--- src/rtl/t05_huff_node_builder_pkg.sv ---
// ---------------------------------------------------------------------------
// t05_huff_pkg
// Shared types and constants for the Huffman node builder.
//
// Contents:
//   NODE_W / SUM_W        index and frequency widths
//   MAX_NODES             internal node capacity (node table depth)
//   NODE_IDX_W            width of a node table address
//   LEAF_CNT / INT_BASE   leaf alphabet size and the frequency-table base of
//                         internal nodes (internal node n lives at INT_BASE+n)
//   node_idx_t            9-bit tree index, bit 8 set = internal node
//   node_t                node table entry {left, right, sum}
//   state_t               builder FSM states
// ---------------------------------------------------------------------------
package t05_huff_pkg;

    localparam int NODE_W     = 9;
    localparam int SUM_W      = 64;
    localparam int MAX_NODES  = 128;
    localparam int NODE_IDX_W = $clog2(MAX_NODES);
    localparam int LEAF_CNT   = 256;
    localparam int INT_BASE   = 256;

    typedef logic [NODE_W-1:0] node_idx_t;

    typedef struct packed {
        node_idx_t          left;
        node_idx_t          right;
        logic [SUM_W-1:0]   sum;
    } node_t;

    typedef enum logic [2:0] {
        ST_IDLE,
        ST_SCAN,
        ST_WIPE1,
        ST_WIPE2,
        ST_NODE,
        ST_SUMW,
        ST_DONE
    } state_t;

endpackage

--- src/rtl/t05_huff_node_builder.sv ---
// ---------------------------------------------------------------------------
// t05_huff_node_builder
// Consumes the two least-frequency entries reported by the finder on each
// scan pass, retires them from the frequency table, records a new internal
// node and writes that node's sum back into the frequency table so the next
// pass can pick it up. After leaf_count-1 merges it reports the tree root.
//
// Ports:
//   clk, nrst                  clock, asynchronous active-low reset
//   start, leaf_count          begin a build with this many live leaves
//   least1, least2, sum_in     finder result, valid with fin_in
//   fin_in                     finder pass-complete pulse
//   find_en                    finder enable
//   freq_wr_en/addr/data/ack   frequency table write port (req/ack)
//   node_wr_en/addr/data/ack   node table write port (req/ack)
//   tree_done, root            build finished, root index
//   err                        sticky error flag
//
// Build option:
//   T05_PAIR_CHECK_EN  when defined, every finder result is sanity checked
//                      before any write; a bad pair aborts the build with err.
// ---------------------------------------------------------------------------
import t05_huff_pkg::*;

module t05_huff_node_builder (
    input  logic                            clk,
    input  logic                            nrst,
    input  logic                            start,
    input  logic [NODE_W-1:0]               leaf_count,
    input  logic [NODE_W-1:0]               least1,
    input  logic [NODE_W-1:0]               least2,
    input  logic [SUM_W-1:0]                sum_in,
    input  logic                            fin_in,
    output logic                            find_en,
    output logic                            freq_wr_en,
    output logic [NODE_W-1:0]               freq_wr_addr,
    output logic [SUM_W-1:0]                freq_wr_data,
    input  logic                            freq_ack,
    output logic                            node_wr_en,
    output logic [NODE_IDX_W-1:0]           node_wr_addr,
    output logic [2*NODE_W+SUM_W-1:0]       node_wr_data,
    input  logic                            node_ack,
    output logic                            tree_done,
    output logic [NODE_W-1:0]               root,
    output logic                            err
);

    // Largest leaf count the node table can absorb: n leaves need n-1 nodes.
    localparam node_idx_t LC_LIMIT = node_idx_t'(MAX_NODES + 1);

    state_t                 state;
    node_idx_t              lc_q;
    node_idx_t              l1_q;
    node_idx_t              l2_q;
    logic [SUM_W-1:0]       sum_q;
    logic [NODE_IDX_W-1:0]  node_idx;

    node_idx_t              node_ext;
    node_idx_t              int_addr;
    logic                   last_merge;
    node_t                  node_q;

    // Frequency-table slot of the node being built, and the test that tells
    // us this merge is the final one (n leaves produce nodes 0..n-2).
    assign node_ext   = {{(NODE_W-NODE_IDX_W){1'b0}}, node_idx};
    assign int_addr   = node_idx_t'(INT_BASE) | node_ext;
    assign last_merge = (node_ext == (lc_q - node_idx_t'(2)));
    assign node_q     = '{left: l1_q, right: l2_q, sum: sum_q};

`ifdef T05_PAIR_CHECK_EN
    logic pair_bad;

    // A usable pair names two different entries, carries a nonzero sum and
    // only refers to internal nodes that have already been built.
    always_comb begin
        pair_bad = 1'b0;
        if (least1 == least2) begin
            pair_bad = 1'b1;
        end
        if (sum_in == '0) begin
            pair_bad = 1'b1;
        end
        if (least1[NODE_W-1] && (least1[NODE_IDX_W-1:0] >= node_idx)) begin
            pair_bad = 1'b1;
        end
        if (least2[NODE_W-1] && (least2[NODE_IDX_W-1:0] >= node_idx)) begin
            pair_bad = 1'b1;
        end
    end
`endif

    // Single FSM with registered outputs. Each write state raises its request
    // on entry and holds address/data untouched until the ack is sampled, so
    // the memory side sees a clean, stable request regardless of its latency.
    // start is only honoured in IDLE and DONE, so a build cannot be clobbered
    // half way through; a restart from DONE behaves exactly like one from IDLE.
    always_ff @(posedge clk or negedge nrst) begin
        if (!nrst) begin
            state        <= ST_IDLE;
            lc_q         <= '0;
            l1_q         <= '0;
            l2_q         <= '0;
            sum_q        <= '0;
            node_idx     <= '0;
            find_en      <= 1'b0;
            freq_wr_en   <= 1'b0;
            freq_wr_addr <= '0;
            freq_wr_data <= '0;
            node_wr_en   <= 1'b0;
            node_wr_addr <= '0;
            node_wr_data <= '0;
            tree_done    <= 1'b0;
            root         <= '0;
            err          <= 1'b0;
        end else begin
            case (state)
                ST_IDLE, ST_DONE: begin
                    if (start) begin
                        lc_q      <= leaf_count;
                        node_idx  <= '0;
                        err       <= 1'b0;
                        tree_done <= 1'b0;
                        root      <= '0;
                        if (leaf_count == '0 || leaf_count > LC_LIMIT) begin
                            state     <= ST_DONE;
                            err       <= 1'b1;
                            tree_done <= 1'b1;
                        end else if (leaf_count == node_idx_t'(1)) begin
                            // A lone leaf is its own tree; nothing to merge.
                            state     <= ST_DONE;
                            tree_done <= 1'b1;
                        end else begin
                            state   <= ST_SCAN;
                            find_en <= 1'b1;
                        end
                    end
                end

                ST_SCAN: begin
                    if (fin_in) begin
                        find_en <= 1'b0;
                        l1_q    <= least1;
                        l2_q    <= least2;
                        sum_q   <= sum_in;
`ifdef T05_PAIR_CHECK_EN
                        if (pair_bad) begin
                            state     <= ST_DONE;
                            err       <= 1'b1;
                            tree_done <= 1'b1;
                            root      <= '0;
                        end else begin
                            state        <= ST_WIPE1;
                            freq_wr_en   <= 1'b1;
                            freq_wr_addr <= least1;
                            freq_wr_data <= '0;
                        end
`else
                        state        <= ST_WIPE1;
                        freq_wr_en   <= 1'b1;
                        freq_wr_addr <= least1;
                        freq_wr_data <= '0;
`endif
                    end
                end

                ST_WIPE1: begin
                    if (freq_ack) begin
                        state        <= ST_WIPE2;
                        freq_wr_addr <= l2_q;
                        freq_wr_data <= '0;
                    end
                end

                ST_WIPE2: begin
                    if (freq_ack) begin
                        state        <= ST_NODE;
                        freq_wr_en   <= 1'b0;
                        freq_wr_addr <= '0;
                        node_wr_en   <= 1'b1;
                        node_wr_addr <= node_idx;
                        node_wr_data <= node_q;
                    end
                end

                ST_NODE: begin
                    if (node_ack) begin
                        state        <= ST_SUMW;
                        node_wr_en   <= 1'b0;
                        freq_wr_en   <= 1'b1;
                        freq_wr_addr <= int_addr;
                        freq_wr_data <= sum_q;
                    end
                end

                ST_SUMW: begin
                    if (freq_ack) begin
                        freq_wr_en   <= 1'b0;
                        freq_wr_addr <= '0;
                        freq_wr_data <= '0;
                        if (last_merge) begin
                            state     <= ST_DONE;
                            tree_done <= 1'b1;
                            root      <= int_addr;
                        end else begin
                            state    <= ST_SCAN;
                            node_idx <= node_idx + 1'b1;
                            find_en  <= 1'b1;
                        end
                    end
                end

                default: begin
                    state <= ST_IDLE;
                end
            endcase
        end
    end

endmodule
--- config.mk ---
export PLATFORM = ihp-sg13g2
export DESIGN_NAME = t05_huff_node_builder
export DESIGN_NICKNAME = d
export VERILOG_FILES = /design/src/rtl/t05_huff_node_builder_pkg.sv /design/src/rtl/t05_huff_node_builder.sv
export SDC_FILE = /design/constraint.sdc
export NUM_CORES = 1
export LEC_CHECK = 0
export BUFFER_PORTS_ARGS = -buffer_cell sg13g2_buf_2
export CORE_MARGIN = 22
export CORE_UTILIZATION = 30
export DETAILED_ROUTE_END_ITERATION = 8
export GPL_TIMING_DRIVEN = 0
export PLACE_DENSITY = 0.64
export SLEW_MARGIN = 15
export SYNTH_ARGS = -nofsm -noshare
export SYNTH_HDL_FRONTEND = slang
export SYNTH_SLANG_ARGS = --single-unit
--- constraint.sdc ---
create_clock -name clk -period 1.4 [get_ports clk]
set_input_delay 0.28 -clock clk [delete_from_list [all_inputs] [get_ports clk]]
set_output_delay 0.28 -clock clk [all_outputs]
set_load 0.02 [all_outputs]
Word level (Yosys, flattened, before mapping). Index checks and enable logic that the tools add are counted. W data, S select, Z words.

Register bits after elaboration: 277. Input bits: 97. Output and inout bits: 176. Word-level logic and storage cells: 110.

$add $sub $neg: 2. $lt $le $gt $ge: 1. Eq/ne operators: 20. Muxes and demuxes: 48. Reductions and logical operators: 23.

Operators by type and width (count): $mux W64 (3); $pmux W64 S3 (1); $mux W9 (7); $pmux W9 S4 (1); $mux W3 (9); $mux W7 (3); $ne A2 B2 Y1 const B (10); $pmux W3 S6 (1); $pmux W9 S2 (1); $mux W1 (17); $reduce_and A4 Y1 (4); $pmux W7 S2 (1); $eq A3 B3 Y1 const B (3); $eq A7 B9 Y1 (1); $eq A9 B1 Y1 const B (1); $gt A9 B8 Y1 const B (1); $logic_not A9 Y1 (1); $reduce_bool A3 Y1 (3); $sub A9 B2 Y9 const B (1); $add A7 B1 Y7 const B (1); $reduce_and A7 Y1 (1); $eq A3 B2 Y1 const B (2); $pmux W1 S3 (2); $reduce_and A2 Y1 (3); other kinds (11) (16).

Longest topological paths before layout. Gate-level depths: netlist of the first run.

Depth after elaboration: 5. Gate-level depth with buffers: 9. Mapped depth without buffers: 6.

Worst setup path before layout of the first run. Ideal clock, no wire load.

Path type: register to register. From: reg lc_q[1]. To: reg root[3]. Library setup time: 124 ps. Arrival time: 1261 ps. Required time: 1276 ps. Path slack: 15 ps. Stages on the path, launching flop included: 10. Buffers on the path: 3. Period minus slack after synthesis: 1385 ps. Cells stage by stage: dfrbpq_1 > buf_16 > or3_1 > buf_4 > nor4_2 > nor3_2 > or4_2 > buf_4 > a21oi_1 > o21ai_1.

Word-level cells in the longest chain between the ends: 4.

RTL lines: start, declared (line t05_huff_node_builder.sv:52) `node_idx_t lc_q;`; start signal, assigned (line t05_huff_node_builder.sv:119) `lc_q <= leaf_count;`; $sub A9 B2 Y9 (line t05_huff_node_builder.sv:67) `assign last_merge = (node_ext == (lc_q - node_idx_t'(2)));`; $eq A7 B9 Y1 (line t05_huff_node_builder.sv:67); $ne A2 B2 Y1 (no source line); $reduce_and A4 Y1 (no source line); end signal, assigned (line t05_huff_node_builder.sv:203) `root <= int_addr;`; end, declared (line t05_huff_node_builder.sv:44) `output logic [NODE_W-1:0] root,`.

Every way passes these cells. A chain may end at the register's enable or synchronous reset.

Final worst setup path of the first run.
From: reg state[0]. To: reg freq_wr_data[8].

Word-level cells in the longest chain between the ends: 4. Elaborated cells between the ends (all ways): 11. Those cells by class: eq/ne: 7; mux: 1; reduce/logical: 3.

RTL lines: start, declared (line t05_huff_node_builder.sv:51) `state_t state;`; start signal, assigned (line t05_huff_node_builder.sv:99) `state <= ST_IDLE;`; start signal, assigned (line t05_huff_node_builder.sv:125) `state <= ST_DONE;`; start signal, assigned (line t05_huff_node_builder.sv:130) `state <= ST_DONE;`; $eq A3 B3 Y1 / $eq A3 B2 Y1 (equally long branches) (line t05_huff_node_builder.sv:116) `case (state)`; $reduce_or A2 Y1 (no source line); $ne A2 B1 Y1 (no source line) / $reduce_bool A3 Y1 (equally long branches); $reduce_and A4 Y1 (no source line); end signal, assigned (line t05_huff_node_builder.sv:191) `freq_wr_data <= sum_q;`; end, declared (line t05_huff_node_builder.sv:37) `output logic [SUM_W-1:0] freq_wr_data,`.

Several ways; a longest one is shown, not always the timed one.

==> reports/metrics.yaml, run 1 <==
run_status:
  run_status: "complete, but fails checks"
  failing_checks: "setup timing"
final_layout:
  share_of_post_route_cells_with_drive_strength_above_1_pct: 35.4
  finish.net_count: 1406
  filler_cell_count: 4127
  mostFrequentLayoutCell: "sg13g2_buf_2"
  final-instance-count-excl-fill: 1313
  p_r_area_growth_vs_syn_pct: 32.1
  final_cell_mix: "sg13g2_buf_2, sg13g2_dfrbpq_1, sg13g2_mux2_1"
  design_area_um2: 28200
  insertedDiodeCount: 0
placed_design:
  detailed_place.area_um2: 24500
  placement.io_buffers: 271
  place_hpwl_mm: 42.5
  globalplace.congestion: 0.572
  dpl.cell_count: 1225
drt:
  wire_per_inst_um: 41.0
  via_count: 7998
  route.metal4.wl_um: 575
  detail_route.wirelength.metal2_mm: 28.1
  antenna_violating_nets_post_route: 0
  drt_first_iter_violations: 315
  detail_route.first_pass.iterations: 4
  drc: 0
  avgViaCountPerCell: 6.09
  metal3_wirelength_mm: 25.2
  route.final.wire_length_mm: 53.9
die:
  dieArea_um2: 96400
  design.core.area_um2: 70500
  initial_core_util_pct: 30.2
  num_rows: 70
  die_y_um: 311
  die-width_um: 311
  io_pins: 273
  floorplan.tapcells: 0
clock_network:
  cts_sinks: 276
  numCtsBuffers: 44
  max-clock-path-buffers: 3
  cts_tree: "built"
  cts_root_buf: "sg13g2_buf_8"
  htreeDepth: 3
  clock_pin_slew_of_the_registers_on_the_worst_case_setup_and_hold_paths_ns: 0.03
  clock_latency_ns: 0.32
sta:
  slew_headroom_pct: 87.8
  finalWorstPathRequiredPeriod_ns: 1.46
  hold_ws_ns: 0.156
  final_setup_skew_ns: 0.00917
  rsz0062_at_grt: "true"
  timing_hold_violations_final: 0
  min_period_over_period_pct: 105
  timing.fmax_mhz: 683
  worst_slew_pin_slew_ns: 0.306
  pins_over_their_fanout_limit: 0
  timing.final.setup_violations: 61
  timing.final.ws_setup_ns: -0.0633
  slew_violations: 0
synthesis:
  synth_seq_area_share_pct: 63.4
  synth_largest_type_area_fraction_pct: 63.4
  synth.avg_cell_area_um2: 24.9
  yosys_warnings: 1
  mappedNetlistArea_um2: 21300
  synth_top_cells_by_area: "sg13g2_dfrbpq_1, sg13g2_mux2_1, sg13g2_and2_1"
  synth_area_leader_cell: "sg13g2_dfrbpq_1"
  syn-num-nets: 954
  synth_seq_cells: 276
  synth.lib_cells_used.distinct: 38
  synthCells: 857
power_and_ir_drop:
  static-leakage-power_nw: 2900
  power_density_nw_per_um2: 1230
  ir_worst_vdd_mv: 8.22
flow_run:
  max_cap_viol_count: 0
worst_setup_path:
  timing.critical_path.mode_cell: "sg13g2_buf_8"
  crit_required_ns: 1.59
  timing.setup.critical_path_class: "flop to flop"
  crit_chain: "nor2b_1, buf_2, buf_8, inv_4, o21ai_1, nor3_2, a21o_1, buf_8, buf_2, buf_8, buf_8, mux2_1"
  category_of_the_worst_setup_path_launch_point: "flop"
  slowest_stage_delay_on_critical_path_ns: 0.20
  crit_arrival_ns: 1.66
  crit_path_top_delay_cell: "sg13g2_dfrbpq_2"
  worstSetupStartpoint: "state[0]"
  cp-end-kind: "flop"
  worst-path-max-fanout: 8
  reg2reg_from: "state[0]"
worst_hold_path:
  min-delay-start: "sum_in[5]"
  min_delay_path_class: "input pin to flop"
global_routing:
  wire_length_of_the_first_global_routing_pass_mm: 76.8
  antenna_violations_before_repair: 0
  grt_pass1_vias: 8913
  grt_remaining_overflow: 0
  global_route.usage.total_pct: 7.22
  grt_max_degree: 9
[timing repair]
item | CTS | global route
setup buffers | 27 | 24
pin swaps | 24 | 25
hold buffers | 0 | 0
setup endpoints to repair | 287 | 236
resized for setup | 186 | 45
[Yosys cell counts, drive strengths merged]
cell type  instances
dfrbpq           276
mux2             253
and2              71
buf               59
o21ai             30
nand2             23
nor2              20
inv               17
nand3             15
a21oi             14
a22oi             14
a21o              10
nor3              10
nand2b             7
nor2b              6
nor4               5
xnor2              5
or2                4
or4                4
nand3b             3
a221oi             2
and3               2
nand4              2
and4               1
mux4               1
or3                1
tielo              1
xor2               1
[report_power, final]
part	internal, W	switching [W]
sequential	0.0153	0.00132
clock	0.00461	0.00242
combinational	0.00615	0.00488
[worst max-delay path, delay by kind of cell (launching register included)]
| family | cells | cell delay (ns) |
|---|---|---|
| and+or+nand+nor | 2 | 0.18 |
| AOI/OAI and AO/OA | 2 | 0.27 |
| DFF | 1 | 0.20 |
| muxes | 1 | 0.13 |
| buffers and inverters | 7 | 0.54 |
[layer usage]
metal / share of wire, % / GRT usage (%) / vias up
Metal5: 0 / 0 / -
Metal4: 1.1 / 0.0220 / 0
Metal3: 47 / 12.1 / 82
Metal2: 52 / 17.3 / 3772
Metal1: - / - / 4144
[metrics by stage]
step / power, W / setup TNS [ns] / setup slack [ns] / util, %
after floorplan: 0.0222 / 0 / 0.0154 / -
after global placement: 0.0256 / -732.23 / -2.57 / 33.7
after detailed placement: 0.0261 / -180.46 / -1.03 / 34.7
after CTS: 0.0347 / -1.20 / -0.0519 / 39.4
after global routing: 0.0362 / -7.74 / -0.154 / 40.0
final: 0.0347 / -2.04 / -0.0633 / 40.0
[flip-flops by register name (all words and copies together), names as in the netlist, 8 cells and up]
signal        count
node_wr_data     82
freq_wr_data     64
sum_q            64
freq_wr_addr      9
l1_q              9
l2_q              9
lc_q              9
root              8
[cell families (layout without fill, tap and decap cells)]
group | count (synthesis) | in the layout | synth area share [%]
mux | 254 | 254 | 21.7
other cells | 1 | 1 | 0.0340
buf+inv | 76 | 532 | 3.48
xor+xnor | 6 | 6 | 0.409
simple gates | 174 | 174 | 7.60
flops | 276 | 276 | 63.4
compound gates | 70 | 70 | 3.32
[layout make-up]
cell class                      instances  area (um^2)  share of cell area [%]
Timing Repair Buffer                  413         4530                    16.1
Tie cell                                1         7.26                  0.0258
Inverter                               17          103                   0.367
Sequential cell                       276        13500                    48.1
Buffer                                 52          809                    2.87
Clock buffer                           49         2030                    7.20
Clock inverter                          1         10.9                  0.0387
Multi-Input combinational cell        504         7140                    25.4
[final timing paths]
| check | to | slack [ns] | depth (start not counted) |
|---|---|---|---|
| min reg2reg | root[8] | 0.29 | 2 |
| max reg2reg | freq_wr_data[8] | -0.06 | 12 |
| max | freq_wr_data[8] | -0.06 | 12 |
| min | sum_q[5] | 0.16 | 2 |
| min in group asynchronous | sum_q[44] | 0.54 | 3 |
| max in group asynchronous | sum_q[42] | 0.07 | 7 |
(Power assumes the default switching activity.)
==> run 2, diff against run 1 <==
--- a/config.mk
+++ b/config.mk
@@ -5,7 +5,9 @@
 export SDC_FILE = /design/constraint.sdc
 export NUM_CORES = 1
 export LEC_CHECK = 0
+export ABC_AREA = 1
 export BUFFER_PORTS_ARGS = -buffer_cell sg13g2_buf_2
+export CAP_MARGIN = 20
 export CORE_MARGIN = 22
 export CORE_UTILIZATION = 30
 export DETAILED_ROUTE_END_ITERATION = 8
==> run 2 against run 1 <==
Effect of this change: the run still ends with setup timing unresolved; combinational power is 25% higher; non-clock buffer count is 19 higher; global-route usage up 0.41 points; worst hold slack got worse by 0.022 ns; clock-buffer cell count did not move; die area is 0.45% lower; flip-flop and latch count stayed put; critical path depth grew 2; routed wire length up 7.1%; critical endpoint is now freq_wr_data[3]; largest cell class unchanged; largest power group unchanged.
==> reports/metrics.yaml, run 2 <==
die:
  num_rows: 70  # unchanged
  dieArea_um2: 96000  # -0.45%
  die_y_um: 310  # -0.23%
  design.core.area_um2: 70200  # -0.36%
  initial_core_util_pct: 30.2  # -0.051 points
  floorplan.tapcells: 0  # unchanged
  die-width_um: 310  # -0.23%
  io_pins: 273  # unchanged
power_and_ir_drop:
  power_density_nw_per_um2: 1320  # +7.1%
  static-leakage-power_nw: 2860  # -1.2%
  power_w: 0.0375  # +8.2%
  ir_worst_vdd_mv: 18.7  # +130%
run_status:
  failing_checks: "setup timing"
  run_status: "complete, but fails checks"
drt:
  avgViaCountPerCell: 6.04  # -0.88%
  drt_first_iter_violations: 331  # +5.1%
  antenna_violating_nets_post_route: 0  # unchanged
  via_count: 9039  # +13%
  route.final.wire_length_mm: 57.7  # +7.1%
  wire_per_inst_um: 38.5  # -6.0%
  drc: 0  # unchanged
  detail_route.first_pass.iterations: 4  # unchanged
final_layout:
  p_r_area_growth_vs_syn_pct: 34.1
  largest_register_by_flop_count: "node_wr_data"
  finish.net_count: 1590  # +13%
  share_of_post_route_cells_with_drive_strength_above_1_pct: 33.7  # -1.7 points
  insertedDiodeCount: 0  # unchanged
  design_area_um2: 28400  # +0.97%
  final_cell_utilization_of_the_core_pct: 40.5  # +0.53 points
  final_cell_mix: "sg13g2_buf_2, sg13g2_dfrbpq_1, sg13g2_mux2_1"
  mostFrequentLayoutCell: "sg13g2_buf_2"
  largest_registers: "node_wr_data (82), freq_wr_data (64), sum_q (64)"
  filler_cell_count: 4144  # +0.41%
  largest_reg_flops: 82  # unchanged
clock_network:
  ctsHoldBuffers: 0  # unchanged
  clock_latency_ns: 0.33  # about the same
  clock_pin_slew_of_the_registers_on_the_worst_case_setup_and_hold_paths_ns: 0.03  # about the same
  htreeDepth: 3  # unchanged
  max-clock-path-buffers: 3  # unchanged
  cts_root_buf: "sg13g2_buf_8"
  cts_sinks: 276  # unchanged
  numCtsBuffers: 44  # unchanged
  cts_tree: "built"
worst_setup_path:
  cpLargestDelayFamily: "buffers and inverters"
  category_of_the_worst_setup_path_launch_point: "flop"
  cp-end-kind: "flop"
  worst-path-max-fanout: 8  # unchanged
  slowest_stage_delay_on_critical_path_ns: 0.19  # about the same
  crit_chain: "buf_8, inv_4, nor2_2, buf_8, buf_8, nand2_2, nor2b_2, and2_2, buf_8, buf_16, buf_16, buf_16, buf_16, o21ai_1"
  timing.setup.critical_path_class: "flop to flop"
  cp.buffers_inverters: 9  # +2
  crit_arrival_ns: 1.60  # -0.06 ns
  crit_required_ns: 1.58  # about the same
  crit_path_top_delay_cell: "sg13g2_dfrbpq_1"
synthesis:
  synth.most_common_cell: "sg13g2_dfrbpq_1"
  synth_seq_cells: 276  # unchanged
  mappedNetlistArea_um2: 21200  # -0.53%
  synth.avg_cell_area_um2: 20.6  # -17%
  synth_area_leader_cell: "sg13g2_dfrbpq_1"
  synthCells: 1029  # +20%
  synth_top_cells_by_area: "sg13g2_dfrbpq_1, sg13g2_mux2_1, sg13g2_o21ai_1"
  synth_seq_area_share_pct: 63.8  # +0.34 points
  synth.lib_cells_used.distinct: 31  # -18%
  synth_largest_type_area_fraction_pct: 63.8  # +0.34 points
  syn-num-nets: 1126  # +18%
  synth_flop_cell: "sg13g2_dfrbpq_1"
  post_synth_top_cells: "sg13g2_dfrbpq_1, sg13g2_mux2_1, sg13g2_nand2_1"
  yosys_warnings: 1  # unchanged
global_routing:
  wire_length_of_the_first_global_routing_pass_mm: 81.3  # +5.7%
  grt_remaining_overflow: 0  # unchanged
  grt_max_degree: 9  # unchanged
  grt_pass1_vias: 9499  # +6.6%
  global_route.usage.total_pct: 7.63  # +0.41 points
  antenna_violations_before_repair: 0  # unchanged
sta:
  timing.fmax_mhz: 704  # +3.1%
  timing.final.ws_setup_ns: -0.0196  # +0.0437 ns
  timing.final.setup_violations: 17  # -72%
  pins_over_their_fanout_limit: 0  # unchanged
  slew_violations: 0  # unchanged
  worst_slew_pin_slew_ns: 0.290  # -0.0156 ns
  min_period_over_period_pct: 101  # -3.1 points
  hold_ws_ns: 0.134  # -0.0216 ns
  rsz0062_at_grt: "true"
  timing_hold_violations_final: 0  # unchanged
  finalWorstPathRequiredPeriod_ns: 1.42  # -0.0437 ns
  timing.setup.tns_ns: -0.153  # +1.88 ns
  final_setup_skew_ns: 0.0134  # +0.00425 ns
  slew_headroom_pct: 88.4  # +0.62 points
placed_design:
  globalplace.congestion: 0.568  # -0.66%
  placement.io_buffers: 271  # unchanged
  detailed_place.area_um2: 24400  # -0.28%
  place_hpwl_mm: 45.2  # +6.4%
worst_hold_path:
  min_delay_path_class: "input pin to flop"
flow_run:
  max_cap_viol_count: 0  # unchanged
-- run 2: cell types whose count changed after synthesis, sizes merged, moves of 5 or more --
cell | before | now
inv | 17 | 111
a22oi | 14 | 5
o21ai | 30 | 107
a21o | 10 | 0
nand2 | 23 | 120
a21oi | 14 | 28
buf | 59 | 66
mux2 | 253 | 133
a221oi | 2 | 8
nand3 | 15 | 89
nor2 | 20 | 56
and2 | 71 | 1
nor4 | 5 | 0
-- run 2: per-stage QoR --
step	std cells	worst slack [ns]
final	1497	-0.0196
after global routing	1497	-0.128
after CTS	1472	-0.126
after detailed placement	1403	-0.912
after global placement	1300	-2.64
after floorplan	1029	0.190
-- run 2: layout make-up --
cell class                 instances  area [um^2]  share of cell area, %
sequential                       276        13500                   47.6
timing repair buffer             426         4840                   17.0
buffer                            58          936                   3.29
clock buffer                      49         2030                   7.13
inverter                         111          633                   2.23
multi-input combinational        575         6450                   22.7
tie                                1         7.26                 0.0255
clock inverter                     1         10.9                 0.0383
-- run 2: cell families after synthesis --
group / synth area share (%)
mux: 11.4
other cells: 0.0342
xor+xnor: 0.685
compound gates: 6.61
simple gates: 11.0
flops: 63.8
buf+inv: 6.55
-- run 2: power by group --
part           switching [W]  total, W  internal (W)
combinational        0.00637    0.0137       0.00730
clock                0.00244   0.00706       0.00461
sequential           0.00134    0.0168        0.0155
-- run 2: what timing repair did --
| item | CTS | global route |
|---|---|---|
| pin swaps | 17 | 38 |
| endpoints found under the setup margin | 241 | 201 |
| gates resized for setup | 141 | 107 |
| setup buffers | 21 | 32 |
-- run 2: routing by layer --
layer	wire length [um]	share of wire, %	GRT usage (%)
Metal5	6	0.010	0
Metal4	1060	1.8	0.0662
Metal3	25300	44	12.0
Metal2	31300	54	19.2
-- run 2: worst register-to-register path: stages (launching register included) --
cell,delay [ns]
sg13g2_dfrbpq_1,0.19
sg13g2_buf_8,0.08
sg13g2_inv_4,0.02
sg13g2_nor2_2,0.08
sg13g2_buf_8,0.10
sg13g2_buf_8,0.06
sg13g2_nand2_2,0.05
sg13g2_nor2b_2,0.10
sg13g2_and2_2,0.11
sg13g2_buf_8,0.09
sg13g2_buf_16,0.10
sg13g2_buf_16,0.09
sg13g2_buf_16,0.07
sg13g2_buf_16,0.07
sg13g2_o21ai_1,0.08
-- run 2: final timing paths --
kind | startpoint | endpoint | slack, ns | depth (start not counted)
hold / removal | node_ack | node_wr_en | 0.13 | 2
setup reg to reg | state[2] | freq_wr_data[3] | -0.02 | 14
setup / recovery | state[2] | freq_wr_data[3] | -0.02 | 14
hold reg to reg | root[1] | root[1] | 0.29 | 2
min in group asynchronous | nrst | state[2] | 0.54 | 3
max in group asynchronous | nrst | freq_wr_data[41] | 0.06 | 6
